[src/rtl/v810_pkg.sv]
// Shared types for the V810 register-file write side: register address, data word
// and the write request carried through the load-return queue.
package v810_pkg;

   typedef logic [4:0]  reg_addr_t;
   typedef logic [31:0] word_t;

   typedef struct packed {
      reg_addr_t wa;
      word_t     wd;
   } wb_req_t;

   localparam int LQ_DEPTH_DEF = 2;

   function automatic word_t reg_mask(input reg_addr_t a);
      word_t m;
      m    = 32'd0;
      m[a] = 1'b1;
      return m;
   endfunction

endpackage

[src/rtl/v810_wb_chk.sv]
// Protocol checks on the scoreboard handshakes: no issue to a pending register,
// no load return to a register that is not pending (r0 is exempt from both).
module v810_wb_chk (
   input logic        clk_i,
   input logic        rst_ni,
   input logic        ce_i,
   input logic        sb_issue_i,
   input logic [4:0]  sb_wa_i,
   input logic        ld_push_i,
   input logic [4:0]  ld_wa_i,
   input logic [31:0] pend_i
);

   a_issue_not_pending: assert property (@(posedge clk_i) disable iff (!rst_ni)
      (ce_i && sb_issue_i && (sb_wa_i != 5'd0)) |-> !pend_i[sb_wa_i]);

   a_load_is_pending: assert property (@(posedge clk_i) disable iff (!rst_ni)
      (ld_push_i && (ld_wa_i != 5'd0)) |-> pend_i[ld_wa_i]);

endmodule

[src/rtl/v810_wb_lq.sv]
// Load-return queue: synchronous FIFO of write requests. The caller guarantees
// no push when full and no pop when empty; clock enable is folded into push/pop.
module v810_wb_lq
   import v810_pkg::*;
#(
   parameter int LQ_DEPTH = LQ_DEPTH_DEF
) (
   input  logic    clk_i,
   input  logic    rst_ni,
   input  logic    push_i,
   input  wb_req_t push_data_i,
   input  logic    pop_i,
   output wb_req_t head_o,
   output logic    full_o,
   output logic    empty_o
);

   localparam int PW = $clog2(LQ_DEPTH);
   localparam int CW = PW + 1;

   wb_req_t          mem_q [LQ_DEPTH];
   logic [PW-1:0]    wr_ptr_q;
   logic [PW-1:0]    rd_ptr_q;
   logic [CW-1:0]    cnt_q;

   // Storage array, written only on push
   always_ff @(posedge clk_i) begin
      if (push_i) begin
         mem_q[wr_ptr_q] <= push_data_i;
      end
   end

   // Pointers and occupancy; power-of-two depth lets pointers wrap naturally
   always_ff @(posedge clk_i or negedge rst_ni) begin
      if (!rst_ni) begin
         wr_ptr_q <= '0;
         rd_ptr_q <= '0;
         cnt_q    <= '0;
      end else begin
         if (push_i) begin
            wr_ptr_q <= wr_ptr_q + PW'(1);
         end
         if (pop_i) begin
            rd_ptr_q <= rd_ptr_q + PW'(1);
         end
         case ({push_i, pop_i})
            2'b10:   cnt_q <= cnt_q + CW'(1);
            2'b01:   cnt_q <= cnt_q - CW'(1);
            default: cnt_q <= cnt_q;
         endcase
      end
   end

   assign head_o  = mem_q[rd_ptr_q];
   assign full_o  = (cnt_q == CW'(LQ_DEPTH));
   assign empty_o = (cnt_q == CW'(0));

endmodule

[src/rtl/v810_writeback.sv]
// V810 register-file write side: arbitrates EX results against queued load data
// onto the single registered write port and tracks pending loads for decode.
module v810_writeback
   import v810_pkg::*;
#(
   parameter int LQ_DEPTH = LQ_DEPTH_DEF
) (
   input  logic        CLK,
   input  logic        RESn,
   input  logic        CE,
   input  logic        EX_VALID,
   input  logic [4:0]  EX_WA,
   input  logic [31:0] EX_WD,
   output logic        EX_READY,
   input  logic        SB_ISSUE,
   input  logic [4:0]  SB_WA,
   input  logic        LD_VALID,
   input  logic [4:0]  LD_WA,
   input  logic [31:0] LD_WD,
   output logic        LD_READY,
   input  logic [4:0]  HZ_RA1,
   input  logic [4:0]  HZ_RA2,
   input  logic [4:0]  HZ_WA,
   output logic        HZ_STALL,
   output logic [4:0]  WA,
   output logic [31:0] WD,
   output logic        WE
);

   wb_req_t   ld_req_s;
   wb_req_t   head_s;
   wb_req_t   sel_s;
   logic      lq_full_s;
   logic      lq_empty_s;
   logic      lq_push_s;
   logic      lq_pop_s;
   logic      sel_valid_s;
   logic      sel_from_lq_s;
   word_t     set_mask_s;
   word_t     clr_mask_s;
   word_t     pend_d;
   word_t     pend_q;
   reg_addr_t wa_q;
   word_t     wd_q;
   logic      we_q;

   assign ld_req_s.wa = LD_WA;
   assign ld_req_s.wd = LD_WD;

   v810_wb_lq #(.LQ_DEPTH(LQ_DEPTH)) u_lq (
      .clk_i       (CLK),
      .rst_ni      (RESn),
      .push_i      (lq_push_s),
      .push_data_i (ld_req_s),
      .pop_i       (lq_pop_s),
      .head_o      (head_s),
      .full_o      (lq_full_s),
      .empty_o     (lq_empty_s)
   );

   // Write-port arbitration: a full queue has priority so loads cannot starve
   always_comb begin
      sel_valid_s   = 1'b0;
      sel_from_lq_s = 1'b0;
      sel_s         = head_s;
      if (lq_full_s) begin
         sel_valid_s   = 1'b1;
         sel_from_lq_s = 1'b1;
      end else if (EX_VALID) begin
         sel_valid_s = 1'b1;
         sel_s.wa    = EX_WA;
         sel_s.wd    = EX_WD;
      end else if (!lq_empty_s) begin
         sel_valid_s   = 1'b1;
         sel_from_lq_s = 1'b1;
      end else begin
         sel_valid_s = 1'b0;
      end
   end

   assign lq_pop_s  = CE & sel_from_lq_s;
   assign lq_push_s = CE & LD_VALID & ~lq_full_s;

   // Scoreboard next state; a same-cycle set overrides the clear
   always_comb begin
      set_mask_s = 32'd0;
      clr_mask_s = 32'd0;
      if (CE && SB_ISSUE && (SB_WA != 5'd0)) begin
         set_mask_s = reg_mask(SB_WA);
      end else begin
         set_mask_s = 32'd0;
      end
      if (lq_pop_s && (head_s.wa != 5'd0)) begin
         clr_mask_s = reg_mask(head_s.wa);
      end else begin
         clr_mask_s = 32'd0;
      end
      pend_d = (pend_q & ~clr_mask_s) | set_mask_s;
   end

   // Registered write port and scoreboard; r0 writes are consumed with WE low
   always_ff @(posedge CLK or negedge RESn) begin
      if (!RESn) begin
         pend_q <= 32'd0;
         wa_q   <= 5'd0;
         wd_q   <= 32'd0;
         we_q   <= 1'b0;
      end else if (CE) begin
         pend_q <= pend_d;
         if (sel_valid_s) begin
            wa_q <= sel_s.wa;
            wd_q <= sel_s.wd;
            we_q <= (sel_s.wa != 5'd0);
         end else begin
            we_q <= 1'b0;
         end
      end
   end

   assign EX_READY = ~lq_full_s;
   assign LD_READY = ~lq_full_s;
   assign HZ_STALL = pend_q[HZ_RA1] | pend_q[HZ_RA2] | pend_q[HZ_WA];
   assign WA       = wa_q;
   assign WD       = wd_q;
   assign WE       = we_q;

   v810_wb_chk u_chk (
      .clk_i      (CLK),
      .rst_ni     (RESn),
      .ce_i       (CE),
      .sb_issue_i (SB_ISSUE),
      .sb_wa_i    (SB_WA),
      .ld_push_i  (lq_push_s),
      .ld_wa_i    (LD_WA),
      .pend_i     (pend_q)
   );

endmodule

[config.mk]
export PLATFORM = ihp-sg13g2
export DESIGN_NAME = v810_writeback
export DESIGN_NICKNAME = d
export VERILOG_FILES = /design/src/rtl/v810_pkg.sv /design/src/rtl/v810_wb_chk.sv /design/src/rtl/v810_wb_lq.sv /design/src/rtl/v810_writeback.sv
export SDC_FILE = /design/constraint.sdc
export NUM_CORES = 1
export LEC_CHECK = 0
export ABC_CLOCK_PERIOD_IN_PS = 2000
export BUFFER_PORTS_ARGS = -buffer_cell sg13g2_buf_2
export CAP_MARGIN = 5
export CELL_PAD_IN_SITES_DETAIL_PLACEMENT = 1
export CELL_PAD_IN_SITES_GLOBAL_PLACEMENT = 1
export CORE_MARGIN = 20
export CORE_UTILIZATION = 39
export DETAILED_ROUTE_END_ITERATION = 10
export GPL_ROUTABILITY_DRIVEN = 0
export MAX_ROUTING_LAYER = Metal4
export PLACE_DENSITY_LB_ADDON = 0.12
export SYNTH_ARGS = -nofsm -noshare
export SYNTH_HDL_FRONTEND = slang
export SYNTH_SLANG_ARGS = --single-unit
export TNS_END_PERCENT = 10
[constraint.sdc]
create_clock -name CLK -period 2 [get_ports CLK]
set_input_delay 0.1 -clock CLK [delete_from_list [all_inputs] [get_ports CLK]]
set_output_delay 0.1 -clock CLK [all_outputs]
set_load 0.02 [all_outputs]
## Word level (Yosys, flattened, before mapping)

Memory sizes are Yosys's and may differ from the RTL's.
Index checks and enable logic that the tools add are counted.

| operators by class | value |
|---|---|
| bitwise logic cells | 9 |
| equal/unequal tests | 3 |
| magnitude comparators | 7 |
| reductions and logical operators | 11 |
| mux-type cells | 23 |
| add/sub/neg operators | 4 |

Operator list:

| operator | count |
|---|---|
| 37-bit 2-to-1 mux | 2 |
| 32-bit 2-to-1 mux | 2 |
| 32-bit bitwise AND | 1 |
| 32-bit inverter | 1 |
| 32-bit OR | 1 |
| 5-bit by 6-bit less-than comparator with 1-bit output (second input constant) | 5 |
| 1-bit binary-select mux with 5-bit select | 3 |
| 5-bit nonzero test | 3 |
| 1-bit 2-to-1 mux | 13 |
| 1-bit demux with 5-bit select | 2 |
| 5-bit by 1-bit >= comparator with 1-bit output (second input constant) | 2 |
| 1-bit logical AND | 5 |
| 2-bit equality test (second input constant) | 2 |
| 2-bit one-hot mux with 2 select lines | 1 |
| 1-bit bitwise AND | 3 |
| 1-bit adder (second input constant) | 2 |
| 2-bit by 1-bit adder with 2-bit output (second input constant) | 1 |
| 2-bit by 1-bit equality test with 1-bit output (second input constant) | 1 |
| 2-bit zero test | 1 |
| 1-bit OR | 2 |
| 2-bit AND reduction | 1 |
| 2-bit nonzero test | 1 |
| 2-bit by 1-bit subtractor with 2-bit output (second input constant) | 1 |
| 1-bit inverter | 1 |

| word-level totals | value |
|---|---|
| flip-flop bits (word level) | 74 |
| memory bits (writable) | 74 |
| memories | 1 |
| output and inout port bits | 41 |

Memory list:

| name | depth | width | read ports | clocked after memory_dff | wr ports | line | source |
|---|---|---|---|---|---|---|---|
| u_lq.mem_q | 2 | 37 | 1 | 0 | 1 | v810_wb_lq.sv:21 | `wb_req_t mem_q [LQ_DEPTH];` |

## Logic depth before layout (Yosys ltp)

Gate-level depths: netlist of run 1.

| depth | value |
|---|---|
| depth in word-level cells | 10 |
| mapped depth | 8 |
| mapped depth without buffers | 5 |

## By module

From an unflattened synthesis of run 1, not the netlist that was laid out.

| second synthesis, totals | value |
|---|---|
| cell total of the unflattened synthesis | 681 |
| area, all modules | 14012.5 µm² |

By module, submodules not included:

| module | cells an instance | area each (µm²) | sequential area each (µm²) | instances |
|---|---|---|---|---|
| v810_writeback | 467 | 7713.0 | 3380.2 | 1 |
| v810_wb_lq | 214 | 6299.6 | 3821.1 | 1 |

## Worst setup path after synthesis of run 1

No wires, ideal clock.

| path | value |
|---|---|
| path type | input-to-output |
| start point | in HZ_RA2[1] |
| end point | out HZ_STALL |
| arrival time | 0.950 ns |
| path slack | 0.950 ns |
| path buffers | 1 |
| stages on the path | 6 |
| path through | buf_4 -> mux4_1 -> mux2_1 -> a22oi_1 -> and4_1 -> nand3_1 |

| on the way | value |
|---|---|
| longest elaborated chain between the ends | 4 |

RTL lines:

| what | line | source |
|---|---|---|
| start: declaration | v810_writeback.sv:22 | `input logic [4:0] HZ_RA2,` |
| 1-bit binary-select mux with 5-bit select | v810_writeback.sv:122 | `assign HZ_STALL = pend_q[HZ_RA1] \| pend_q[HZ_RA2] \| pend_q[HZ_WA];` |
| 1-bit 2-to-1 mux (implied by the code) | v810_writeback.sv:122 |  |
| 1-bit OR (2 in a row) | v810_writeback.sv:122 |  |
| end: declaration | v810_writeback.sv:24 | `output logic HZ_STALL,` |

No other way between the ends. The select of a mux whose other input is x is not followed.

## Worst setup path in the final report of run 1

| path | value |
|---|---|
| start point | in CE |
| end point | reg pend_q[4] |

| on the way | value |
|---|---|
| longest elaborated chain between the ends | 6 |
| elaborated cells between the ends (all ways) | 9 |
| those cells by class | mux: 2; bitwise: 4; reduce/logical: 3 |

RTL lines:

| what | line | source |
|---|---|---|
| start: declaration | v810_writeback.sv:10 | `input logic CE,` |
| 1-bit bitwise AND | v810_writeback.sv:81 | `assign lq_pop_s = CE & sel_from_lq_s;` |
| 1-bit logical AND | v810_writeback.sv:93 | `if (lq_pop_s && (head_s.wa != 5'd0)) begin` |
| 32-bit 2-to-1 mux | v810_writeback.sv:93 |  |
| 32-bit inverter | v810_writeback.sv:98 | `pend_d = (pend_q & ~clr_mask_s) \| set_mask_s;` |
| 32-bit bitwise AND | v810_writeback.sv:98 |  |
| 32-bit OR | v810_writeback.sv:98 |  |
| end signal: assignment | v810_writeback.sv:109 | `pend_q <= pend_d;` |
| end: declaration | v810_writeback.sv:42 | `word_t pend_q;` |

Several ways; a longest one is shown, not always the timed one.
A chain may end at the register's enable or synchronous reset.

==> results of run 1 <==
-- layout make-up --
| cell class | count | area [µm²] | area share, % |
|---|---|---|---|
| clock buffer | 49 | 1500 | 8.27 |
| tie | 74 | 537 | 2.95 |
| clock inverter | 13 | 70.8 | 0.389 |
| multi-input combinational | 500 | 5850 | 32.2 |
| inverter | 6 | 32.7 | 0.180 |
| sequential | 147 | 7200 | 39.6 |
| timing repair buffer | 285 | 2990 | 16.4 |
-- what timing repair did --
| item | in CTS | in global routing |
|---|---|---|
| endpoints found under the hold margin | 110 | 0 |
| hold buffers | 73 | 0 |
| endpoints found under the setup margin | 0 | 0 |
-- worst reg2reg max path, delay by kind of cell, from the launching register on --
kind | cells | stage delay, ns
flops | 1 | 0.24
simple gates | 2 | 0.46
buf+inv | 2 | 0.46
mux | 1 | 0.19
-- sequential cells by signal, indices dropped and copies added, names as in the netlist --
name	flops
u_lq.mem_q	74
WD	32
pend_q	31
WA	5
u_lq.cnt_q	2
WE	1
u_lq.rd_ptr_q	1
u_lq.wr_ptr_q	1
-- worst max path at each step --
stage / cells past startpoint / end
floorplan: 6 / HZ_STALL
global route: 6 / HZ_STALL
global placement: 5 / u_lq.mem_q[1][28]$_DFFE_PP_
finish: 9 / pend_q[4]$_DFFE_PN0P_
CTS: 6 / HZ_STALL
detailed placement: 5 / u_lq.mem_q[1][26]$_DFFE_PP_
-- stage by stage --
step | instance area [µm²] | instances | util [%] | setup WS, ns | hold slack (ns)
3_5_place_dp | 15400 | 939 | 44.3 | 0.513 | 0.276
5_1_grt | 18200 | 1074 | 52.3 | 0.387 | 0.0219
2_1_floorplan | 14300 | 781 | - | 0.950 | 0.197
3_3_place_gp | 15400 | 939 | 44.3 | 0.557 | 0.271
6_report | 18200 | 1074 | 52.3 | 0.515 | 0.00872
4_1_cts | 18200 | 1074 | 52.3 | 0.482 | 0.000972
-- Yosys cell counts (all sizes together) --
library cell / count
nand4: 6
mux2: 105
inv: 6
or2: 2
nand3b: 4
tiehi: 1
o21ai: 135
a21oi: 40
or4: 1
xnor2: 1
mux4: 13
nor3: 6
a221oi: 3
xor2: 2
buf: 54
nor2: 20
a21o: 2
and2: 2
a22oi: 1
nand2: 77
nand3: 12
dfrbpq: 147
and3: 1
nand2b: 9
nor2b: 45
nor4: 9
and4: 4
-- power breakdown --
part	internal, W	switching, W
Sequential	0.00580	0.000562
Clock	0.00239	0.00105
Combinational	0.00157	0.00164
Total	0.00975	0.00325
-- layer usage --
metal | global-route usage, % | wire [µm]
Metal4 | 0.0170 | 583
Metal2 | 21.4 | 17500
Metal3 | 13.0 | 14200
Metal5 | - | 0
-- cell families after synthesis --
kind of cell,count (synthesis),synth area share [%]
other cells,1,0.0527
simple gates,198,12.5
compound gates,181,12.2
mux,118,17.5
xor+xnor,3,0.316
buf+inv,60,5.19
flops,147,52.3
==> results.txt, run 1 <==
- Run status: complete, but fails checks
- Violations in the final reports: max-fanout violations
- sg13g2_dfrbpq_1 takes more of the synthesized area than any other cell.
* Number of detailed-routing iterations run before antenna repair: 4
* Proportion of netlist area held by the largest area contributor: 52.3%
- Walking the worst path, the cells encountered are dlygate4sd3_1, buf_2, buf_1, buf_1, nand2_1, nor2_1, nand2b_1, dlygate4sd3_1, o21ai_1.
- The top cell types in the final layout, fill and taps aside, are 147 x sg13g2_dfrbpq_1, 141 x sg13g2_buf_2, 135 x sg13g2_o21ai_1.
- The die covers 0.0519 mm².
* Post-DP HPWL: 25100 µm
- In this run, post-CTS repair resized a total of 0 instances.
- Fin nets: 1163
- Yosys warning total: 1
* Beginning of the worst register-to-register path: u_lq.cnt_q[0]$_DFFE_PN0P_
- Worst min-delay path startpoint: EX_WD[7]
* Area growth from synthesis to final layout: 32.0%
- Vias: 6433
- Dividing the detail-routed wire length by the instance count gives 30.1 µm.
- Measured along the x axis, the die boundary spans 228 µm.
- Crit-path max FO: 7
* Number of diodes added for antenna fixing: 0
- In this run the number of H-tree levels came out at 5.
- Worst path required time: 2.23 ns
- Top area cells in the synthesized netlist: sg13g2_dfrbpq_1 52%, sg13g2_mux2_1 13%, sg13g2_o21ai_1 8.9%
- DR DRC count: 0
- In this run the remaining antenna-violating nets after routing total 0.
* Total gr overflow: 0
- Data arrives at the worst endpoint at 1.71 ns.
- Post-route fraction of the period consumed by the critical path: 74.2%
- Library cells used by synthesis: 38
- Overall routed net length: 32300 µm
- Entering global routing, the biggest net connects 17 pins.
* Kind of path behind the tightest hold check: in2reg
- Power Dens Cells: 715 mW/mm²
* Kind of critical path: in2reg
- Clock-pin slew was measured on the worst setup and hold paths at 0.02 ns.
- Fill cells: 2218
* Worst-case vdd ir drop: 14300 µV
* Total standard cell area after synthesis: 0.0138 mm²
* Initial antenna violation count: 0
* Port-buffer cells: 140
- Clk sink count: 147
* Tap cells: 0
- Proportion of synthesized chip area in sequential cells: 52.3%
* First-pass GRT wire length: 50300 µm
- The tree is rooted in a sg13g2_buf_8.
* Max-cap check violation count: 0
- Once the clock tree was built, the setup fixing pass inserted 0 buffers.
- The path with the worst hold slack has its endpoint at WD[7]$_DFFE_PN0P_.
- The critical path starts at CE.
* Setup slack, reg-to-reg: 0.53 ns
- In this run the core area contains 49 standard-cell rows.
- Worst Skew: 0.00608 ns
- Family with the most delay on the worst path: buffers and inverters
* Worst Reg2Reg Path Length in Cells: 5
* Post-route setup TNS: 0 ns
* Clock network latency to the later pin of the worst-skew pair: 0.37 ns
- The detailed router finished its first iteration with 242 violations.
- Floorplan Core Area: 0.0348 mm²
- The clock passes through at most 3 buffers.
* Sum of internal, switching and leakage power: 0.0130 W
- Most frequent standard cell in the layout excluding fill and tap cells: sg13g2_dfrbpq_1
* Slowest cell on the critical path: sg13g2_dlygate4sd3_1
- The number of max-slew violations in the final report came to 0.
* Max-fanout violation count: 1
* Sum of buffers and inverters on the critical path: 5
- In this run the tightest slew margin relative to its limit is 82.4%.
- Static timing analysis puts the maximum clock frequency at 0.674 GHz.
- Share of final-layout standard cells stronger than drive strength 1: 18.8%
- Minimum clock period: 1.48 ns
- The hold violation total from the final report is 0.
* Static leakage: 1090 nW
- Setup repair after global routing left no endpoint under its margin.
- After technology mapping, the gate count stands at 708.
- Across every metal layer, demand over resource in global routing totals 11.6%.
- Final setup violation count: 0
- The worst setup path is captured at a flip-flop.
* CTS tree: done
* Syn Area/Cell: 19.5 µm²
- Die span in y: 228 µm
- The worst hold path passes through 3 cells.
- Counting the buffers created by CTS gives 49.
- Top-level port count: 141
- The largest single stage delay on the critical path is 0.39 ns.
- Flip-flop and latch count after synthesis: 147
- Via count of the first global-routing pass: 7113
* Initial standard-cell utilization of the core: 39.6%
- Vias per cell: 5.99
* Destination of the worst register-to-register timing path: u_lq.mem_q[1][26]$_DFFE_PP_
- The worst setup path is launched from an input port.
- At the pin with the least slew margin, the transition time is 0.441 ns.
Note: power is estimated with default switching activity, not from simulation.
==> inputs of run 2 (changes only) <==
--- a/config.mk
+++ b/config.mk
@@ -5,7 +5,7 @@
 export SDC_FILE = /design/constraint.sdc
 export NUM_CORES = 1
 export LEC_CHECK = 0
-export ABC_CLOCK_PERIOD_IN_PS = 2000
+export ABC_CLOCK_PERIOD_IN_PS = 1410
 export BUFFER_PORTS_ARGS = -buffer_cell sg13g2_buf_2
 export CAP_MARGIN = 5
 export CELL_PAD_IN_SITES_DETAIL_PLACEMENT = 1
==> constraint.sdc (replaced) <==
create_clock -name CLK -period 1.41 [get_ports CLK]
set_input_delay 0.0705 -clock CLK [delete_from_list [all_inputs] [get_ports CLK]]
set_output_delay 0.0705 -clock CLK [all_outputs]
set_load 0.02 [all_outputs]
==> run 2 against run 1 <==
Compared with the run above:
- the flow finishes with violations (max-fanout violations, negative setup slack)
- total power increased by 43%
- clock-buffer cell count unchanged
- clock power increased by 42%
- core utilization increased by 1.0 points
- non-clock buffer count increased by 17
- critical path depth decreased by 3
- combinational power increased by 46%
- global-route usage about the same
- die area unchanged
- critical endpoint is now HZ_STALL
- largest power group unchanged
- highest routed layer unchanged
==> results.txt, run 2 (synthesized netlist as in run 1, its figures left out) <==
- Tap cells: 0 (unchanged)
* Fin nets: 1180 (was 1163)
* Arrival time reported for the critical path endpoint: 1.34 ns (was 1.71 ns)
- Run status: complete, but fails checks (unchanged)
- Reg with most FFs: u_lq.mem_q (unchanged)
- Clock buffers created by TritonCTS: 49 (unchanged)
- Number of detailed-routing iterations run before antenna repair: 4 (unchanged)
* Number of buffers on the longest clock path: 3 (unchanged)
- Clock slew seen by the registers of the worst setup and hold paths: 0.03 ns (was 0.02 ns)
- The layout overhead on the synthesized area is 34.6% (was 32.0%).
- Minimum clock period: 1.41 ns
- Post-Place Cell Area: 0.0156 mm² (was 0.0154 mm²)
- The static power due to leakage came to 1070 nW (was 1090 nW).
- The number of max-fanout violations in the final report is 1 (unchanged).
- Vias: 6392 (was 6433)
* Top-level port count: 141 (unchanged)
- Metal4 Routed Length: 446 µm (was 583 µm)
- Total routing usage reported by global routing: 11.6% (about the same)
- The most common library cell in the layout ignoring fill and taps is sg13g2_buf_2 (was sg13g2_dfrbpq_1).
- The worst-path maximum fanout is 4 (was 7).
- Vias per cell: 5.86 (was 5.99)
- The area of the die came to 0.0519 mm² (unchanged).
* Number of diodes added for antenna fixing: 0 (unchanged)
* Transition at the pin with the smallest max-transition slack: 0.314 ns (was 0.441 ns)
- The detailed-route DRC error count is 0 (unchanged).
- Overall routed net length: 32700 µm (was 32300 µm)
- Iter 0 DRT Violations: 209 (was 242)
- The number of cells after detailed placement came to 946 (was 939).
* Kind of critical path: reg2out (was in2reg)
- The number of cells traversed by the worst hold path was 3 (unchanged).
* Worst Reg2Reg Path Length in Cells: 5 (unchanged)
- The maximum VDD drop came to 11800 µV (was 14300 µV).
* Flip-flop count of the largest register after layout: 74 (unchanged)
* Post-DP HPWL: 25100 µm (about the same)
- The quantity of I/O buffers inserted on ports came to 140 (unchanged).
- Total count of max-transition violations in the final report: 0 (unchanged)
- The setup slack at placement was 0.0895 ns (was 0.513 ns).
- Sum of internal, switching and leakage power: 0.0186 W (was 0.0130 W)
- The row count is 49 (unchanged).
- The worst max-slew margin expressed relative to the limit was 87.5% (was 82.4%).
- Depth of the CTS H-tree: 5 (unchanged)
* Max-cap check violation count: 0 (unchanged)
- Leading cell types in the layout, fill and taps excluded: 150 x sg13g2_buf_2, 138 x sg13g2_dfrbpq_1, 135 x sg13g2_o21ai_1 (was 147 x sg13g2_dfrbpq_1, 141 x sg13g2_buf_2, 135 x sg13g2_o21ai_1)
- Violations in the final reports: max-fanout violations, negative setup slack (was max-fanout violations).
- The initial antenna violation count came to 0 (unchanged).
- Via count of the first global-routing pass: 7226 (was 7113)
- The share of post-route cells with drive strength above 1 was 21.2% (was 18.8%).
- The CTS root buffer was sg13g2_buf_8 (unchanged).
- Routed length on Metal2: 17900 µm (was 17500 µm)
- The clock sink count was 147 (unchanged).
- Beginning of the worst register-to-register path: u_lq.cnt_q[0]$_DFFE_PN0P_ (unchanged)
* Destination of the worst register-to-register timing path: u_lq.mem_q[0][17]$_DFFE_PP_ (was u_lq.mem_q[1][26]$_DFFE_PP_)
- The worst hold path endpoint is pend_q[12]$_DFFE_PN0P_ (was WD[7]$_DFFE_PN0P_).
* Non-filler cells, final: 1091 (was 1074)
* Endpoints failing hold: 0 (unchanged)
- Final setup violation count: 1 (was 0)
* Post-route setup TNS: -0.00236 ns (was 0 ns)
- Dividing the final minimum period by the clock period gives 100%.
* Setup slack, reg-to-reg: 0.13 ns (was 0.53 ns)
- The final worst slack was -0.00236 ns (was 0.515 ns).
- The sum of overflow across all layers after global routing is 0 (unchanged).
* Total length of routed Metal3 wires: 14300 µm (was 14200 µm)
- The worst setup path startpoint is pend_q[28]$_DFFE_PN0P_ (was CE).
- The required time of the critical path came to 1.34 ns (was 2.23 ns).
- The latest clock arrival within the worst-skew pair came to 0.37 ns (about the same).
- Crit end category: primary output (was flip-flop)
* CTS tree: done (unchanged)
- The average routed wire per standard cell came to 29.9 µm (was 30.1 µm).
* Die span in y: 228 µm (unchanged)
* Final cell area excluding filler cells: 0.0185 mm² (was 0.0182 mm²)
* Initial standard-cell utilization of the core: 39.6% (unchanged)
- Maximum number of pins on one net before global-route repair: 17 (unchanged)
- Floorplan Core Area: 0.0348 mm² (unchanged)
- Worst Skew: 0.0132 ns (was 0.00608 ns)
- Crit path launch type: flip-flop (was input port)
- Worst min-delay path startpoint: SB_WA[2] (was EX_WD[7])
- The kind of path behind the tightest hold check was in2reg (unchanged).
- Number of nets with antenna violations after routing: 0 (unchanged)
- The first-pass GRT wire length is 50500 µm (was 50300 µm).
* Peak clock frequency supported by timing: 0.708 GHz
- RSZ-0062 raised after global routing: yes (was no)
- The die extent in x came to 228 µm (unchanged).
- The total power divided by cell area is 1000 mW/mm² (was 715 mW/mm²).
[run 2: layer usage]
metal	part of all wire [%]	GRT usage [%]	up-vias
Metal5	0	-	-
Metal4	1.4	0.111	0
Metal3	44	13.2	67
Metal2	55	21.2	2996
Metal1	-	-	3329
[run 2: cell type report]
cell class,instances,area (µm²)
clock buffers,49,1500
clock inverters,13,70.8
fillers,2211,16200
inverters,6,32.7
multi-input cells,500,5860
flip-flops and latches,147,7220
tie cells,74,537
repair buffers,302,3320
[run 2: critical path: stages, from the launching register on]
cell	delay, ns
sg13g2_dfrbpq_1	0.22
sg13g2_mux4_1	0.21
sg13g2_mux2_1	0.14
sg13g2_nand3b_1	0.05
sg13g2_and4_1	0.16
sg13g2_nand3_1	0.07
sg13g2_buf_2	0.11
[run 2: where the power goes]
group	internal (W)	switching, W
logic	0.00234	0.00233
registers	0.00824	0.000819
clock network	0.00339	0.00150
total	0.0140	0.00465
[run 2: worst max path at each step]
| stage | end | slack (ns) | depth (start not counted) |
|---|---|---|---|
| detailed placement | WD[17]$_DFFE_PN0P_ | 0.09 | 7 |
| global route | HZ_STALL | -0.10 | 6 |
| finish | HZ_STALL | -0.002 | 6 |
| CTS | HZ_STALL | -0.02 | 6 |
| floorplan | u_lq.mem_q[0][34]$_DFFE_PP_ | 0.38 | 6 |
| global placement | WD[2]$_DFFE_PN0P_ | 0.17 | 7 |
[run 2: repair_timing]
item	4_1_cts	5_1_grt
setup buffers	2	0
hold endpoints to repair	124	0
resized for setup	8	5
hold buffers	81	0
setup endpoints to repair	1	10
pin swaps	1	5
[run 2: stage by stage]
| stage | hold WS, ns | util [%] |
|---|---|---|
| floorplan | 0.168 | - |
| global placement | 0.265 | 44.8 |
| detailed placement | 0.267 | 44.8 |
| CTS | 0.00941 | 53.3 |
| global route | 0.0331 | 53.3 |
| finish | 0.0273 | 53.3 |
==> inputs of run 3 (changes only) <==
--- a/config.mk
+++ b/config.mk
@@ -14,7 +14,6 @@
 export CORE_UTILIZATION = 39
 export DETAILED_ROUTE_END_ITERATION = 10
 export GPL_ROUTABILITY_DRIVEN = 0
-export MAX_ROUTING_LAYER = Metal4
 export PLACE_DENSITY_LB_ADDON = 0.12
 export SYNTH_ARGS = -nofsm -noshare
 export SYNTH_HDL_FRONTEND = slang
==> run 3 against run 2 <==
Compared with the run above:
- the flow still finishes with violations (max-fanout violations, negative setup slack)
- sequential power about the same
- sequential share of layout area did not move
- clock power hardly changed
- cell count unchanged
- global-route usage shrank 3.3 points
- critical path type unchanged
- critical path depth did not move
==> results.txt, run 3 (synthesized netlist as in run 1, its figures left out) <==
* Run status: complete, but fails checks (unchanged)
* Violations in the final reports: max-fanout violations, negative setup slack (unchanged)
- The total half-perimeter wirelength after legalization and detailed placement came to 25100 µm (unchanged).
- The clock-pin slew of the registers on the worst-case setup and hold paths is 0.03 ns (about the same).
* Port-buffer cells: 140 (unchanged)
- Reg with most FFs: u_lq.mem_q (unchanged)
* Die footprint: 0.0519 mm² (unchanged)
- The number of max-fanout violations in the final report is 1 (unchanged).
- Top-level port count: 141 (unchanged)
- RSZ-0062 raised after global routing: yes (unchanged)
* Net switching fraction of the power: 25.0% (about the same)
* Sum of buffers and inverters on the critical path: 1 (unchanged)
- Endpoints failing hold: 0 (unchanged)
* Final setup violation count: 1 (unchanged)
- Cell-internal power: 0.0140 W (about the same)
- The layout overhead on the synthesized area came to 34.6% (unchanged).
- The total power divided by cell area came to 1000 mW/mm² (about the same).
- Tap cells: 0 (unchanged)
- Master cell of the clock root buffer: sg13g2_buf_8 (unchanged)
* Max-cap check violation count: 0 (unchanged)
- The final worst slack is -0.00541 ns (was -0.00236 ns).
- Number of detailed-routing iterations run before antenna repair: 4 (unchanged)
- Hold Path Stages: 3 (unchanged)
* Delay contributed by the slowest stage of the critical path: 0.22 ns (about the same)
- The post-layout instance count excluding filler cells is 1091 (unchanged).
- The maximum number of pins on one net before global-route repair is 17 (unchanged).
- The switching power was 0.00465 W (about the same).
- Iter 0 DRT Violations: 207 (was 209)
- Kind of path behind the tightest hold check: in2reg (unchanged)
- Slowest cell on the critical path: sg13g2_dfrbpq_1 (unchanged)
* Initial standard-cell utilization of the core: 39.6% (unchanged)
- The first-pass GRT wire length is 50300 µm (was 50500 µm).
* Fill cells: 2211 (unchanged)
* Initial antenna violation count: 0 (unchanged)
- Total count of max-transition violations in the final report: 0 (unchanged)
* Number of nets with antenna violations after routing: 0 (unchanged)
- Kind of critical path: reg2out (unchanged)
- Depth of the CTS H-tree: 5 (unchanged)
- The worst hold path endpoint is pend_q[12]$_DFFE_PN0P_ (unchanged).
- Worst Reg2Reg Path Length in Cells: 5 (unchanged)
- Destination of the worst register-to-register timing path: u_lq.mem_q[0][17]$_DFFE_PP_ (unchanged)
- Series of cell instances along the critical path: mux4_1, mux2_1, nand3b_1, and4_1, nand3_1, buf_2 (unchanged)
* Floorplan Core Area: 0.0348 mm² (unchanged)
- Total instance count after detailed placement: 946 (unchanged)
- The total routing usage reported by global routing was 8.38% (was 11.6%).
* Clk pwr share: 26.3% (about the same)
- Total gr overflow: 0 (unchanged)
* Flop pwr share: 48.6% (was 48.7%)
- Setup slack, reg-to-reg: 0.13 ns (about the same)
- CTS tree: done (unchanged)
* Vias per cell: 5.86 (about the same)
- Worst Skew: 0.0141 ns (was 0.0132 ns)
- Clock network latency to the later pin of the worst-skew pair: 0.37 ns (about the same)
* Leading cell types in the layout, fill and taps excluded: 150 x sg13g2_buf_2, 138 x sg13g2_dfrbpq_1, 135 x sg13g2_o21ai_1 (unchanged)
- The most common library cell in the layout ignoring fill and taps was sg13g2_buf_2 (unchanged).
* Vias: 6396 (was 6392)
- The post-route minimum period was 1.42 ns (was 1.41 ns).
* Worst slew margin: 87.6% (was 87.5%)
- Flip-flop count of the largest register after layout: 74 (unchanged)
- The clock buffer count from CTS was 49 (unchanged).
* Total area of multi-input combinational cells: 0.00586 mm² (unchanged)
- The share of the clock period used by the worst path after layout was 100% (about the same).
- Peak clock frequency supported by timing: 0.707 GHz (was 0.708 GHz)
- The maximum root-to-sink buffer count was 3 (unchanged).
- Combinational power share: 25.1% (about the same)
- Die span in y: 228 µm (unchanged)
- DIE WIDTH: 228 µm (unchanged)
- The post-layout net count is 1180 (unchanged).
- The critical path startpoint category is a flip-flop (unchanged).
- The detailed-route DRC error count came to 0 (unchanged).
- The count of antenna diodes in the layout is 0 (unchanged).
- Sum of internal, switching and leakage power: 0.0186 W (about the same)
* Sequential cell area in the final layout: 0.00722 mm² (unchanged)
- Worst-case vdd ir drop: 11900 µV (was 11800 µV)
- Arrival time reported for the critical path endpoint: 1.34 ns (about the same)
* Final core utilization: 53.3% (unchanged)
- The number of global-route vias before repair is 7186 (was 7226).
- Transition at the pin with the smallest max-transition slack: 0.310 ns (was 0.314 ns)
- Share of final-layout standard cells stronger than drive strength 1: 21.2% (unchanged)
* Crit end category: primary output (unchanged)
- Static leakage: 1070 nW (unchanged)
- The total detailed-routing wirelength came to 32700 µm (about the same).
- The row count was 49 (unchanged).
* WL/cell: 29.9 µm (about the same)
- Crit-path max FO: 4 (unchanged)
- Clk sink count: 147 (unchanged)
* Family with the most delay on the worst path: multiplexers (unchanged)
* Worst min-delay path startpoint: SB_WA[2] (unchanged)
- The required time of the critical path was 1.34 ns (about the same).
* Beginning of the worst register-to-register path: u_lq.cnt_q[0]$_DFFE_PN0P_ (unchanged)
## run 3: cell counts in the layout (fill, tap and decap cells not counted)
No cell type changed its count.
## run 3: worst max path at each step
stage	start	to	slack, ns	cells after the start
final	pend_q[14]$_DFFE_PN0P_	HZ_STALL	-0.005	6
after global routing	pend_q[27]$_DFFE_PN0P_	HZ_STALL	-0.10	6
after CTS	pend_q[31]$_DFFE_PN0P_	HZ_STALL	-0.02	6
after detailed placement	u_lq.cnt_q[0]$_DFFE_PN0P_	WD[17]$_DFFE_PN0P_	0.09	7
after global placement	u_lq.cnt_q[0]$_DFFE_PN0P_	WD[2]$_DFFE_PN0P_	0.17	7
after floorplan	u_lq.cnt_q[0]$_DFFE_PN0P_	u_lq.mem_q[0][34]$_DFFE_PP_	0.38	6
## run 3: timing repair
| action | 4_1_cts | 5_1_grt |
|---|---|---|
| endpoints found under the setup margin | 1 | 10 |
| gates resized for setup | 8 | 5 |
| pin swaps | 1 | 5 |
| hold buffers | 81 | 0 |
| hold endpoints to repair | 124 | 0 |
| setup buffers | 2 | 0 |
## run 3: cell type report
type / instances / area share [%]
Sequential cell: 147 / 38.9
Multi-Input combinational cell: 500 / 31.6
Timing Repair Buffer: 302 / 17.9
Clock buffer: 49 / 8.11
Tie cell: 74 / 2.90
Clock inverter: 13 / 0.382
Inverter: 6 / 0.176
## run 3: worst reg2reg max path, stage by stage (launching register included)
cell and delay [ns]:
sg13g2_dfrbpq_1 0.23, sg13g2_nand2b_2 0.14, sg13g2_nand3_1 0.16, sg13g2_nor2_2 0.24, sg13g2_buf_4 0.21, sg13g2_mux2_1 0.17
## run 3: power by group through the flow
stage	combinational, W	clock, W	sequential, W
after floorplan	0.00304	0	0.00905
after CTS	0.00469	0.00494	0.00907
final	0.00467	0.00489	0.00905
after global placement	0.00441	0	0.00901
after detailed placement	0.00451	0	0.00909
after global routing	0.00514	0.00514	0.00923
## run 3: per-stage QoR
step	cell area [µm²]	hold WS (ns)	worst slack [ns]	setup TNS, ns
floorplan	14300	0.168	0.384	0
global placement	15600	0.265	0.166	0
detailed placement	15600	0.267	0.0895	0
CTS	18500	0.00941	-0.0205	-0.0205
global route	18500	0.0288	-0.102	-0.102
finish	18500	0.0337	-0.00541	-0.00541
## run 3: routing by layer
metal	part of all wire, %	vias to the layer above	wire, µm	GRT usage [%]
Metal4	1.3	0	434	0.111
Metal2	55	2990	18000	21.1
Metal3	44	77	14300	13.2
Metal5	0	-	0	0
Metal1	-	3329	-	-
